$ cat config.mk
export PLATFORM = asap7
export DESIGN_NAME = dhaz_scoreboard
export DESIGN_NICKNAME = d
export VERILOG_FILES = /design/src/rtl/dhaz_scoreboard_pkg.sv /design/src/rtl/dhaz_slot_pipe.sv /design/src/rtl/dhaz_scoreboard.sv
export SDC_FILE = /design/constraint.sdc
export NUM_CORES = 1
export LEC_CHECK = 0
export BUFFER_PORTS_ARGS = -buffer_cell BUFx2_ASAP7_75t_R
export CELL_PAD_IN_SITES_DETAIL_PLACEMENT = 1
export CELL_PAD_IN_SITES_GLOBAL_PLACEMENT = 2
export CORE_ASPECT_RATIO = 1.75
export CORE_UTILIZATION = 36
export CORNER = TC
export CTS_BUF_LIST = BUFx4_ASAP7_75t_R BUFx8_ASAP7_75t_R BUFx16f_ASAP7_75t_R
export CTS_CLUSTER_DIAMETER = 30
export DETAILED_ROUTE_END_ITERATION = 7
export HOLD_SLACK_MARGIN = 12.0
export PLACE_DENSITY_LB_ADDON = 0.1
export SYNTH_ARGS = -nofsm -noshare
export SYNTH_HDL_FRONTEND = slang
export SYNTH_SLANG_ARGS = --single-unit
$ cat constraint.sdc
# times in ps, capacitances in fF
create_clock -name clk -period 330 [get_ports clk]
set_input_delay 66 -clock clk [delete_from_list [all_inputs] [get_ports clk]]
set_output_delay 66 -clock clk [all_outputs]
set_load 3 [all_outputs]
$ cat src/rtl/dhaz_scoreboard_pkg.sv
// Shared types for the data-hazard scoreboard: producer class, slot record, select width.
// Plays the role of the Pu_types package; TAG_MAX bounds the tag width of any instance.
package dhaz_scoreboard_pkg;

    typedef enum logic [1:0] {
        CLS_ALU   = 2'd0,
        CLS_MEM   = 2'd1,
        CLS_MUL   = 2'd2,
        CLS_NOFWD = 2'd3
    } prod_class_t;

    localparam int TAG_MAX = 16;

    // Tags narrower than TAG_MAX are zero-extended so every instance shares one slot layout.
    typedef struct packed {
        logic              valid;
        logic [TAG_MAX-1:0] tag;
        prod_class_t       cls;
    } dhaz_slot_t;

    function automatic int sel_w(input int num_stages);
        return $clog2(num_stages + 1);
    endfunction

endpackage

$ cat src/rtl/dhaz_slot_pipe.sv
// Shifting slot array of in-flight register writes with masked flush and slot-0 insertion.
// The last slot retires every cycle; empty is registered from the next-state valid bits.
module dhaz_slot_pipe
    import dhaz_scoreboard_pkg::*;
#(
    parameter int NUM_STAGES = 4
) (
    input  logic                         clk,
    input  logic                         reset_n,
    input  logic                         insert,
    input  dhaz_slot_t                   new_slot,
    input  logic                         flush,
    input  logic [NUM_STAGES-1:0]        flush_mask,
    output dhaz_slot_t [NUM_STAGES-1:0]  slots,
    output logic                         empty
);

    dhaz_slot_t [NUM_STAGES-1:0] slots_nxt;
    logic                        any_valid_nxt;
    logic                        unused_mask;

    // The retiring slot is dropped regardless, so its flush bit has no effect.
    assign unused_mask = flush_mask[NUM_STAGES-1];

    always_comb begin
        // NOTE: every output gets a default before any branch so no latch is inferred.
        slots_nxt     = '0;
        any_valid_nxt = 1'b0;
        slots_nxt[0]  = insert ? new_slot : '0;
        for (int i = 1; i < NUM_STAGES; i++) begin
            slots_nxt[i] = slots[i-1];
            if (flush && flush_mask[i-1]) begin
                slots_nxt[i].valid = 1'b0;
            end
        end
        for (int i = 0; i < NUM_STAGES; i++) begin
            any_valid_nxt = any_valid_nxt | slots_nxt[i].valid;
        end
    end

    // NOTE: the slot array is plain flops, not a RAM, so it is reset to clear every valid bit.
    always_ff @(posedge clk or negedge reset_n) begin
        if (!reset_n) begin
            slots <= '0;
            empty <= 1'b1;
        end else begin
            // NOTE: non-blocking assignments keep all slots shifting off the same old values.
            slots <= slots_nxt;
            empty <= ~any_valid_nxt;
        end
    end

endmodule

$ cat src/rtl/dhaz_scoreboard.sv
// Data-hazard scoreboard: per-port match against in-flight writes, stall and forwarding selects.
// Build option DHAZ_FORWARDING_EN enables forwarding; without it every match stalls until retire.
module dhaz_scoreboard
    import dhaz_scoreboard_pkg::*;
#(
    parameter int  NUM_STAGES   = 4,
    parameter int  NUM_RD_PORTS = 3,
    parameter int  TAG_WIDTH    = 5,
    parameter int  MUL_READY    = 2,
    localparam int SEL_W        = sel_w(NUM_STAGES)
) (
    input  logic                                  clk,
    input  logic                                  reset_n,
    input  logic                                  en,
    input  logic                                  issue_wr,
    input  logic [TAG_WIDTH-1:0]                  issue_tag,
    input  logic [1:0]                            issue_class,
    input  logic [NUM_RD_PORTS-1:0]               rd_en,
    input  logic [NUM_RD_PORTS-1:0][TAG_WIDTH-1:0] rd_tag,
    input  logic                                  flush,
    input  logic [NUM_STAGES-1:0]                 flush_mask,
    output logic                                  hold,
    output logic [NUM_RD_PORTS-1:0][SEL_W-1:0]    fwd_sel,
    output logic                                  empty
);

    dhaz_slot_t [NUM_STAGES-1:0] slots;
    dhaz_slot_t                  new_slot;
    logic                        insert;
    logic [NUM_RD_PORTS-1:0]     conflict;

`ifdef DHAZ_FORWARDING_EN
    logic [NUM_RD_PORTS-1:0]            fwd_ok;
    logic [NUM_RD_PORTS-1:0][SEL_W-1:0] fwd_idx;

    function automatic logic slot_ready(input prod_class_t cls, input int slot);
        case (cls)
            CLS_ALU: return 1'b1;
            CLS_MEM: return slot >= 1;
            CLS_MUL: return slot >= MUL_READY;
            default: return 1'b0;
        endcase
    endfunction
`else
    logic unused_cls;
    assign unused_cls = ^slots;
`endif

    always_comb begin
        new_slot.valid = 1'b1;
        new_slot.tag   = TAG_MAX'(issue_tag);
        new_slot.cls   = prod_class_t'(issue_class);
    end

    assign hold   = en & ~flush & (|conflict);
    assign insert = en & issue_wr & ~hold & ~flush;

    dhaz_slot_pipe #(.NUM_STAGES(NUM_STAGES)) u_pipe (
        .clk        (clk),
        .reset_n    (reset_n),
        .insert     (insert),
        .new_slot   (new_slot),
        .flush      (flush),
        .flush_mask (flush_mask),
        .slots      (slots),
        .empty      (empty)
    );

    for (genvar p = 0; p < NUM_RD_PORTS; p++) begin : g_port
        logic hit;
`ifdef DHAZ_FORWARDING_EN
        logic             rdy;
        logic [SEL_W-1:0] idx;
`endif
        always_comb begin
            hit = 1'b0;
`ifdef DHAZ_FORWARDING_EN
            rdy = 1'b0;
            idx = '0;
`endif
            // Scan oldest to youngest so the youngest matching slot is the one left standing.
            for (int i = NUM_STAGES - 1; i >= 0; i--) begin
                if (slots[i].valid && slots[i].tag == TAG_MAX'(rd_tag[p])) begin
                    hit = 1'b1;
`ifdef DHAZ_FORWARDING_EN
                    rdy = slot_ready(slots[i].cls, i);
                    idx = SEL_W'(i + 1);
`endif
                end
            end
        end

`ifdef DHAZ_FORWARDING_EN
        assign conflict[p] = rd_en[p] & hit & ~rdy;
        assign fwd_ok[p]   = rd_en[p] & hit & rdy;
        assign fwd_idx[p]  = idx;
`else
        assign conflict[p] = rd_en[p] & hit;
`endif
    end

`ifdef DHAZ_FORWARDING_EN
    always_ff @(posedge clk or negedge reset_n) begin
        if (!reset_n) begin
            fwd_sel <= '0;
        end else begin
            for (int p = 0; p < NUM_RD_PORTS; p++) begin
                fwd_sel[p] <= (fwd_ok[p] && !hold && !flush) ? fwd_idx[p] : '0;
            end
        end
    end
`else
    assign fwd_sel = '0;
`endif

endmodule

Word-level counts from Yosys, hierarchy flattened
Index checks and enable logic that the tools add are counted.
- input port bits: 34
- ROM bits: 0
- memories kept: 0
- bits in latches: 0
- bits in writable memories: 0
- output and inout bits: 11
- bits in registers: 69
- reduce and logical (&&, ||, !) cells: 16
- multiplexer cells: 16
- magnitude comparators: 0
- multiply operators: 0
- add/subtract/negate cells: 0
- equality and inequality tests: 12
- shift operators: 0
- bitwise operators: 14
- div/mod/pow operators: 0
- operator list (operator ; count):
    16-bit by 5-bit == test with 1-bit output ; 12
    19-bit two-way mux ; 1
    1-bit logical AND ; 15
    1-bit two-way mux ; 15
    1-bit AND ; 8
    1-bit inverter ; 3
    1-bit OR ; 3
    3-bit OR reduction ; 1

Depth between registers and ports, before layout
Gate-level depths: netlist (run 1).
- word-level depth: 17
- gate-level depth with buffers: 7
- depth with buffers taken out: 6

Modules after synthesis
From an unflattened synthesis (run 1), not the netlist that was laid out.
- cells, all modules: 355
- area, all modules: 54.354 um2
- by module, submodules not included (module ; seq. area each (um2) ; instances ; area each (um2) ; cells an instance):
    dhaz_slot_pipe ; 29.189 ; 1 ; 39.045 ; 238
    dhaz_scoreboard ; 0.000 ; 1 ; 15.309 ; 117

Worst setup path after synthesis (run 1)
No wires, ideal clock.
- path kind: flip-flop to output port
- from: register u_pipe.slots[2] (netlist name)
- to: output hold
- stages on the path, launching flop included: 7
- setup slack: 42.2 ps
- arrival: 221.8 ps
- buffers on the path: 0
- required time: 264.0 ps
- cells stage by stage: DFFASRHQNx1 XOR2x2 AND5x1 AO22x2 OAI21x1 AND3x1 NOR2x1
- cells in the longest elaborated chain, start to end: 6
- elaborated cells on any way between the ends: 14
- classes of those cells: eq/ne: 3; mux: 3; bitwise: 4; reduce/logical: 4
- RTL lines (item ; RTL line ; RTL):
    16-bit by 5-bit == test with 1-bit output ; dhaz_scoreboard.sv:83 ; if (slots[i].valid && slots[i].tag == TAG_MAX'(rd_tag[p])) begin
    1-bit logical AND ; dhaz_scoreboard.sv:83 ;
    1-bit two-way mux ; dhaz_scoreboard.sv:83 ;
    1-bit AND ; dhaz_scoreboard.sv:98 ; assign conflict[p] = rd_en[p] & hit;
    3-bit OR reduction * ; dhaz_scoreboard.sv:55 ; assign hold = en & ~flush & (|conflict);
    1-bit AND * ; dhaz_scoreboard.sv:55 ;
    end: declaration ; dhaz_scoreboard.sv:22 ; output logic hold,
Every way passes the cells marked *; elsewhere a longest branch is shown, timed or not.

Worst setup path in the final report (run 1)
- from: register u_pipe.slots[42] (netlist name)
- to: output hold
- cells in the longest elaborated chain, start to end: 8
- elaborated cells on any way between the ends: 20
- classes of those cells: eq/ne: 3; mux: 9; bitwise: 4; reduce/logical: 4
- RTL lines (item ; RTL line):
    16-bit by 5-bit == test with 1-bit output ; dhaz_scoreboard.sv:83
    1-bit logical AND ; dhaz_scoreboard.sv:83
    1-bit two-way mux (3 in series) ; dhaz_scoreboard.sv:83
    1-bit AND ; dhaz_scoreboard.sv:98
    3-bit OR reduction * ; dhaz_scoreboard.sv:55
    1-bit AND * ; dhaz_scoreboard.sv:55
Marked as above.

==> results of run 1 <==
worst register-to-register path, stage delays in order (launching register included):
cell and delay, ps:
DFFASRHQNx1 86, XOR2x2 37, AND4x1 16, AO32x1 33, OAI21x1 18, BUFx3 20, AND4x2 54, AND2x4 29
state kept, by name, summed over array words and instances, names as in the netlist:
| name | cells |
|---|---|
| u_pipe.empty | 1 |
| u_pipe.slots | 24 |
layer usage:
layer  up-vias  share of wire (%)  wire length, um  track usage (%)
M6           0                  0                0                0
M3          65                 55              304             14.6
M4          36                4.7               26             1.28
M1         601                  -                -                -
M2         878                 31              174             11.9
M5           0                8.9               49             4.22
M7           -                  0                0                0
stage by stage:
stage               area (um2)  total power, W
detailed placement        31.0        0.000112
CTS                       31.5        0.000156
finish                    31.6        0.000154
floorplan                 27.0       0.0000977
global placement          31.0        0.000112
global route              31.6        0.000160
final cells by class:
type,count,area share [%]
tie cells,34,4.71
inverters,20,2.82
clock buffers,3,0.970
flip-flops and latches,25,30.0
multi-input cells,104,45.2
well taps,82,7.57
repair buffers,36,8.54
clock inverters,1,0.185
cells in the mapped netlist, drive strengths merged:
master,number
AO32,4
AOI21,6
TIELO,1
BUF,10
NAND2,2
OAI21,3
AO22,2
INV,20
AND2,6
OA222,1
OR3,1
OR2,1
AND4,12
DFFASRHQN,25
TIEHI,1
AND3,2
XOR2,51
AND5,1
NOR2,6
OA21,2
XNOR2,4
kinds of logic (layout without fill, tap and decap cells):
group	Yosys count	in the layout	share of synthesized area, %
other	2	34	0.341
AND/OR/NAND/NOR	31	31	12.8
flip-flops	25	25	37.0
AO/OA/AOI/OAI	18	18	8.47
buffers and inverters	30	60	7.05
XOR/XNOR	55	55	34.4
worst min-delay path by stage:
stage / start / to / slack, ps
3_3_place_gp: u_pipe.slots[56] / u_pipe.slots[75] / 58
6_report: flush_mask[0] / u_pipe.slots[37] / 20
2_1_floorplan: reset_n / u_pipe.empty / 39
3_5_place_dp: u_pipe.slots[56] / u_pipe.slots[75] / 59
5_1_grt: flush_mask[1] / u_pipe.slots[56] / 17
4_1_cts: flush_mask[0] / u_pipe.slots[37] / 19
timing repair:
item	CTS	global route
pin swaps	7	13
setup buffers	1	1
endpoints found under the setup margin	1	1
resized for setup	1	0
power breakdown:
part | switching, W | internal [W] | total, W
Clock | 0.0000262 | 0.0000174 | 0.0000436
Combinational | 0.0000218 | 0.0000277 | 0.0000495
Sequential | 0.00000413 | 0.0000568 | 0.0000609
Total | 0.0000521 | 0.000102 | 0.000154
==> run_results.csv, run 1 <==
group,metric,value,unit
outcome,status,"finished, violations left",
outcome,failed_checks,"negative setup slack",
place,io_buffers,32,
flow_run,cap_violations,0,
timing,layout_setup_ws,-45.9,ps
grt,grt_start_max_net_pins,26,
cts,cts_sinks,25,
setup_path,worstPathArrival,310,ps
setup_path,crit_type,"flip-flop to output pin",
final_layout,nets,258,
place,place_congestion,0.556,
power_and_ir_drop,vdd_drop_max,0.00125,V
setup_path,reg2reg_to,"u_pipe.slots[2]",
floorplan,die_y,13.2,um
timing,timing.hold.ws,20.2,ps
cts,clockBufferDepth,2,
route,routed_wl,553,um
logic_synthesis,syn_inst,161,
cts,hold_buffers,0,
setup_path,critPathTopFamily,"flip-flops",
setup_path,max_stage_delay,83,ps
route,vias,1580,
setup_path,cpMaxStageDelayCell,"DFFASRHQNx1",
setup_path,cp.depth,7,
power_and_ir_drop,power.density,4880,nW/um2
logic_synthesis,post-synth-top-area-fraction,37.0,%
timing,setup_violations,1,
place,dp_slack,5.93,ps
final_layout,antenna_cells,0,
floorplan,rows,41,
final_layout,regArea,9.48,um2
route,ant_nets,0,
final_layout,fillCellCount,475,
floorplan,fp.coreArea,69.9,um2
cts,cts_made_buffers,3,
setup_path,cp.required,264,ps
logic_synthesis,ys_seq_area_share,37.0,%
power_and_ir_drop,p_leak,19.9,nW
timing,fin_skew,3.55,ps
final_layout,post-route-util,45.2,%
cts,path_clk_slew,27,ps
logic_synthesis,yosysWarnings,1,
timing,grt_setup_unrepaired,"true",
grt,grt_pass1_vias,1727,
floorplan,ios,45,
logic_synthesis,syn_area,25.6,um2
final_layout,final_cell_count_no_fill,305,
setup_path,end_kind,"output pin",
final_layout,layout_commonest_cell,"XOR2x2",
setup_path,worst-path-max-fanout,4,
hold_path,min_path_cells,2,
route,vias_per_cell,5.18,
place,dp_hpwl,472,um
setup_path,crit_end,"hold",
logic_synthesis,synth_top_cell_by_area,"DFFASRHQNx1",
setup_path,reg2regPathDepth,7,
hold_path,hp-class,"input pin to flip-flop",
final_layout,area_growth,23.1,%
setup_path,r2r-start,"u_pipe.slots[4]",
logic_synthesis,synth-seq-cells,25,
logic_synthesis,syn_avg_cell_area,0.159,um2
cts,cts_root_buffer,"BUFx4",
logic_synthesis,ys_top_cells_by_area,"DFFASRHQNx1 37%, XOR2x2 32%, AND4x1 4.4%",
timing,hold_violations,0,
setup_path,path_buf_inv,1,
setup_path,critPathLaunch,"u_pipe.slots[42]",
setup_path,r2r_slack,22,ps
timing,fin_crit_sh,114,%
timing,fin_tns_setup,-45.9,ps
route,route.detailed.wl_per_inst,1.81,um
timing,relSlewSlack,63.0,%
final_layout,multi_input_area,14.3,um2
route,drt-initial-drc-count,27,
cts,cts_tree,"built",
cts,cts_max_level,1,
floorplan,start_util,36.7,%
route,drc,0,
timing,fmax,2660,MHz
grt,grt.total_usage,6.59,%
setup_path,critPathLaunchType,"flip-flop",
place,place_inst,299,
timing,tightest_slew,118,ps
final_layout,final_cell_mix,"51 x XOR2x2, 31 x BUFx2, 25 x DFFASRHQNx1, 25 x TIEHIx1, 19 x INVx1",
timing,fin_crit,376,ps
grt,overflow,0,
final_layout,layout-drive-gt1-share,48.9,%
timing,drv_slew,0,
logic_synthesis,yosys.cell_types.count,27,
floorplan,die_x,8.38,um
route,drtPass1Iterations,2,
setup_path,worstPathCellList,"XOR2x2, AND4x1, AO32x1, OAI21x1, AND3x1, NOR2x1, BUFx3",
cts,clk_latency,54,ps
floorplan,die_area,110,um2
grt,grt_pass1_wl,857,um
Power figures use the tool's default switching activity.
==> run 2, diff against run 1 <==
- CORE_UTILIZATION: 36 -> 33
- clock period: 330 -> 300 ps (I/O delays scaled with it)
==> run_results.csv, run 2 (synthesis results as in run 1) <==
group,metric,value,unit
setup_path,end_kind,"output pin",
timing,fin_tns_setup,-72.4,ps
final_layout,regArea,9.48,um2
final_layout,fillCellCount,489,
floorplan,die_y,13.7,um
power_and_ir_drop,p_total,0.000179,W
setup_path,r2r_slack,10,ps
cts,cts_root_buffer,"BUFx4",
timing,relSlewSlack,80.3,%
grt,grt_pass1_wl,884,um
final_layout,largest_register,"u_pipe.slots",
final_layout,reg.largest.list,"u_pipe.slots x24, u_pipe.empty x1",
flow_run,cap_violations,0,
timing,fin_crit,372,ps
setup_path,worstPathArrival,312,ps
floorplan,ios,45,
route,ant_nets,0,
route,routed_wl,583,um
route,wl_m2,184,um
final_layout,final_cell_mix,"51 x XOR2x2, 35 x BUFx2, 25 x DFFASRHQNx1, 25 x TIEHIx1, 19 x INVx1",
setup_path,r2r-start,"u_pipe.slots[22]",
setup_path,reg2regPathDepth,7,
cts,cts_sinks,25,
power_and_ir_drop,p_leak,22.0,nW
grt,grt_pass1_vias,1764,
final_layout,area_growth,28.5,%
final_layout,postLayoutCellArea,33.0,um2
final_layout,layout-drive-gt1-share,52.1,%
power_and_ir_drop,power.density,5420,nW/um2
outcome,failed_checks,"negative setup slack",
final_layout,nets,273,
cts,cts_max_level,1,
timing,fin_skew,4.00,ps
final_layout,antenna_cells,0,
place,place_congestion,0.570,
route,m4WireLength,19,um
timing,tightest_slew,63.0,ps
final_layout,post-route-util,44.1,%
setup_path,worst-path-max-fanout,4,
setup_path,cp.required,240,ps
route,route.detailed.wl_per_inst,1.81,um
setup_path,max_stage_delay,85,ps
timing,layout_setup_ws,-72.4,ps
cts,cts_made_buffers,3,
floorplan,die_x,8.66,um
final_layout,largest_reg_flops,24,
setup_path,critPathLaunchType,"flip-flop",
timing,hold_violations,0,
cts,path_clk_slew,31,ps
place,io_buffers,32,
route,vias,1630,
final_layout,layout_commonest_cell,"XOR2x2",
cts,clk_latency,56,ps
setup_path,reg2reg_to,"u_pipe.empty",
place,placed_area,31.9,um2
final_layout,final_cell_count_no_fill,322,
timing,setup_violations,1,
final_layout,multi_input_area,14.3,um2
cts,cts_tree,"built",
grt,grt_start_max_net_pins,17,
floorplan,start_util,34.3,%
route,vias_per_cell,5.06,
setup_path,crit_type,"flip-flop to output pin",
timing,fin_crit_sh,124,%
cts,clockBufferDepth,2,
floorplan,fp.coreArea,74.7,um2
timing,fmax,2690,MHz
timing,drv_slew,0,
grt,grt.total_usage,6.36,%
floorplan,rows,42,
setup_path,cpMaxStageDelayCell,"DFFASRHQNx1",
setup_path,worstPathCellList,"XOR2x2, AND4x1, AO32x1, OAI21x1, AND3x1, NOR2x1, BUFx3",
route,drtPass1Iterations,2,
place,dp_hpwl,512,um
route,drt-initial-drc-count,22,
outcome,status,"finished, violations left",
floorplan,die_area,118,um2
hold_path,hp-class,"input pin to async pin",
route,drc,0,
power_and_ir_drop,vdd_drop_max,0.00193,V
place,place_inst,310,
grt,overflow,0,
timing,grt_setup_unrepaired,"true",
route,m3WireLength,346,um
run 2: cell count changes in the layout (fill, tap and decap cells not counted):
cell and change:
BUFx3 +11, INVx6 +1, BUFx2 +4, INVx2 -1
run 2: layout make-up:
| cell class | instances | area share (%) |
|---|---|---|
| sequential | 25 | 28.8 |
| timing repair buffer | 51 | 12.0 |
| tie | 34 | 4.51 |
| clock inverter | 1 | 0.354 |
| clock buffer | 3 | 0.929 |
| multi-input combinational | 104 | 43.3 |
| inverter | 20 | 2.70 |
| tap | 84 | 7.43 |
run 2: report_power, final:
part | switching (W) | internal, W
sequential | 0.00000431 | 0.0000624
clock | 0.0000333 | 0.0000207
combinational | 0.0000249 | 0.0000331
total | 0.0000625 | 0.000116
run 2: worst max-delay path by stage:
stage                           startpoint    to  slack, ps
final                     u_pipe.slots[22]  hold        -72
after detailed placement  u_pipe.slots[42]  hold        -15
after global routing      u_pipe.slots[42]  hold        -82
after CTS                 u_pipe.slots[41]  hold        -73
after floorplan            u_pipe.slots[2]  hold         18
after global placement    u_pipe.slots[25]  hold        -15
run 2: worst max-delay path, delay by kind of cell, from the launching register on:
family	cells	cell delay, ps
flops	1	85
xor+xnor	1	45
compound gates	2	42
buf+inv	1	20
simple gates	3	64
run 2: metal layers:
| layer | part of all wire, % | up-vias | GRT usage [%] |
|---|---|---|---|
| M6 | 0 | 0 | 0 |
| M1 | - | 631 | - |
| M3 | 59 | 51 | 16.4 |
| M4 | 3.3 | 29 | 1.44 |
| M2 | 32 | 919 | 9.90 |
| M7 | 0 | - | 0 |
| M5 | 5.7 | 0 | 2.71 |
run 2: per-stage QoR:
stage / setup slack (ps) / hold WS, ps
3_3_place_gp: -15.5 / 58.7
4_1_cts: -72.9 / 17.3
6_report: -72.4 / 16.8
5_1_grt: -81.5 / 14.2
2_1_floorplan: 18.2 / 33.3
3_5_place_dp: -15.5 / 59.2
run 2: timing repair:
item | 4_1_cts | 5_1_grt
pin swaps | 15 | 0
gates resized for setup | 1 | 0
hold endpoints to repair | 14 | 0
hold buffers | 4 | 0
setup endpoints to repair | 1 | 3
setup buffers | 3 | 1
cloned | 0 | 0
==> run 3, diff against run 2 <==
- CORE_MARGIN: unset -> 1
- MAX_ROUTING_LAYER: unset -> M5
==> run_results.csv, run 3 (synthesis results as in run 1) <==
group,metric,value,unit
floorplan,die_y,13.7,um
floorplan,fp.coreArea,74.7,um2
floorplan,die_x,8.66,um
route,drc,0,
route,routed_wl,584,um
setup_path,end_kind,"output pin",
route,m3WireLength,338,um
place,place_congestion,0.605,
setup_path,max_stage_delay,83,ps
final_layout,antenna_cells,0,
route,drtPass1Iterations,2,
place,dp_hpwl,506,um
grt,grt_pass1_vias,1756,
place,placed_area,31.9,um2
route,ant_nets,0,
cts,clockBufferDepth,2,
final_layout,largest_reg_flops,24,
flow_run,cap_violations,0,
grt,grt.total_usage,8.43,%
power_and_ir_drop,power.density,5410,nW/um2
timing,drv_slew,0,
outcome,failed_checks,"negative setup slack",
final_layout,reg.largest.list,"u_pipe.slots x24, u_pipe.empty x1",
setup_path,worstPathCellList,"XOR2x2, AND4x1, AO32x1, OAI21x1, AND3x1, NOR2x1, BUFx3",
grt,grt_pass1_wl,899,um
cts,cts_sinks,25,
final_layout,largest_register,"u_pipe.slots",
setup_path,cpMaxStageDelayCell,"DFFASRHQNx1",
power_and_ir_drop,vdd_drop_max,0.00182,V
floorplan,die_area,118,um2
place,dp_slack,-16.5,ps
setup_path,crit_type,"flip-flop to output pin",
route,drt-initial-drc-count,22,
power_and_ir_drop,p_leak,22.4,nW
setup_path,critPathLaunchType,"flip-flop",
grt,overflow,0,
cts,cts_tree,"built",
timing,fin_crit,375,ps
timing,fin_skew,4.14,ps
cts,cts_made_buffers,3,
cts,cts_root_buffer,"BUFx4",
final_layout,postLayoutCellArea,33.1,um2
floorplan,start_util,34.3,%
cts,path_clk_slew,31,ps
final_layout,area_growth,29.1,%
hold_path,hp-class,"input pin to async pin",
floorplan,ios,45,
timing,tightest_slew,61.1,ps
route,route.detailed.wl_per_inst,1.81,um
floorplan,rows,42,
final_layout,final_cell_mix,"51 x XOR2x2, 35 x BUFx2, 25 x DFFASRHQNx1, 25 x TIEHIx1, 19 x INVx1",
timing,fmax,2670,MHz
place,io_buffers,32,
timing,grt_setup_unrepaired,"true",
route,m4WireLength,12,um
setup_path,worstPathArrival,315,ps
timing,hold_violations,0,
final_layout,nets,274,
route,vias,1637,
outcome,status,"finished, violations left",
final_layout,fillCellCount,488,
setup_path,worst-path-max-fanout,4,
setup_path,cp.required,240,ps
cts,clk_latency,57,ps
timing,timing.hold.ws,16.0,ps
grt,grt_start_max_net_pins,17,
timing,fin_crit_sh,125,%
route,vias_per_cell,5.07,
timing,layout_setup_ws,-75.1,ps
final_layout,layout_commonest_cell,"XOR2x2",
cts,cts_max_level,1,
final_layout,layout-drive-gt1-share,52.3,%
timing,relSlewSlack,80.9,%
route,wl_m2,195,um
timing,setup_violations,1,
[run 3: cell types whose count changed in the layout (fill, tap and decap cells not counted), sizes merged]
cell,change
BUF,+1
[run 3: layout make-up]
type	count	area, um2	share of cell area (%)
Tap cell	84	2.45	7.40
Sequential cell	25	9.48	28.6
Tie cell	34	1.49	4.49
Inverter	20	0.889	2.69
Clock inverter	1	0.117	0.352
Multi-Input combinational cell	104	14.3	43.1
Clock buffer	3	0.306	0.925
Timing Repair Buffer	52	4.10	12.4
[run 3: path summary, 6_finish.rpt]
| path | start | end | slack (ps) | cells after the start |
|---|---|---|---|---|
| worst max register to register | u_pipe.slots[41] | u_pipe.slots[5] | 7 | 6 |
| worst min register to register | u_pipe.slots[56] | u_pipe.slots[75] | 57 | 1 |
| max in group asynchronous | reset_n | u_pipe.slots[40] | 216 | 3 |
| worst min-delay path | reset_n | u_pipe.slots[42] | 16 | 2 |
| worst max-delay path | u_pipe.slots[41] | hold | -75 | 7 |
| min in group clk | issue_tag[4] | u_pipe.slots[6] | 18 | 2 |
[run 3: stage by stage]
step | utilization (%) | setup TNS, ps | power [W] | std cells
4_1_cts | 44.2 | -76.7 | 0.000181 | 322
2_1_floorplan | - | 0 | 0.000108 | 193
6_report | 44.3 | -75.1 | 0.000179 | 323
5_1_grt | 44.3 | -84.3 | 0.000187 | 323
3_5_place_dp | 42.7 | -16.5 | 0.000125 | 310
3_3_place_gp | 42.7 | -15.5 | 0.000124 | 310
[run 3: worst max-delay path, delay by kind of cell (launching register included)]
kind / cells / cell delay, ps
buf+inv: 1 / 22
simple gates: 3 / 62
xor+xnor: 1 / 39
flops: 1 / 83
compound gates: 2 / 51
[run 3: what timing repair did]
action,in CTS,in global routing
hold buffers,4,0
pin swaps,9,3
setup buffers,4,1
gates resized for setup,1,0
cloned,0,0
endpoints found under the hold margin,15,0
setup endpoints to repair,1,6
[run 3: report_power, final]
part | total, W | switching (W) | internal, W
sequential | 0.0000666 | 0.00000423 | 0.0000624
combinational | 0.0000584 | 0.0000250 | 0.0000334
clock | 0.0000541 | 0.0000334 | 0.0000207
[run 3: layer usage]
layer  vias to the layer above  global-route usage (%)  part of all wire [%]
M1                         633                       -                     -
M2                         911                    10.9                    33
M3                          65                    16.0                    58
M4                          28                   0.995                   2.1
M5                           0                    3.22                   6.3
M6                           0                       -                     0
M7                           -                       -                     0
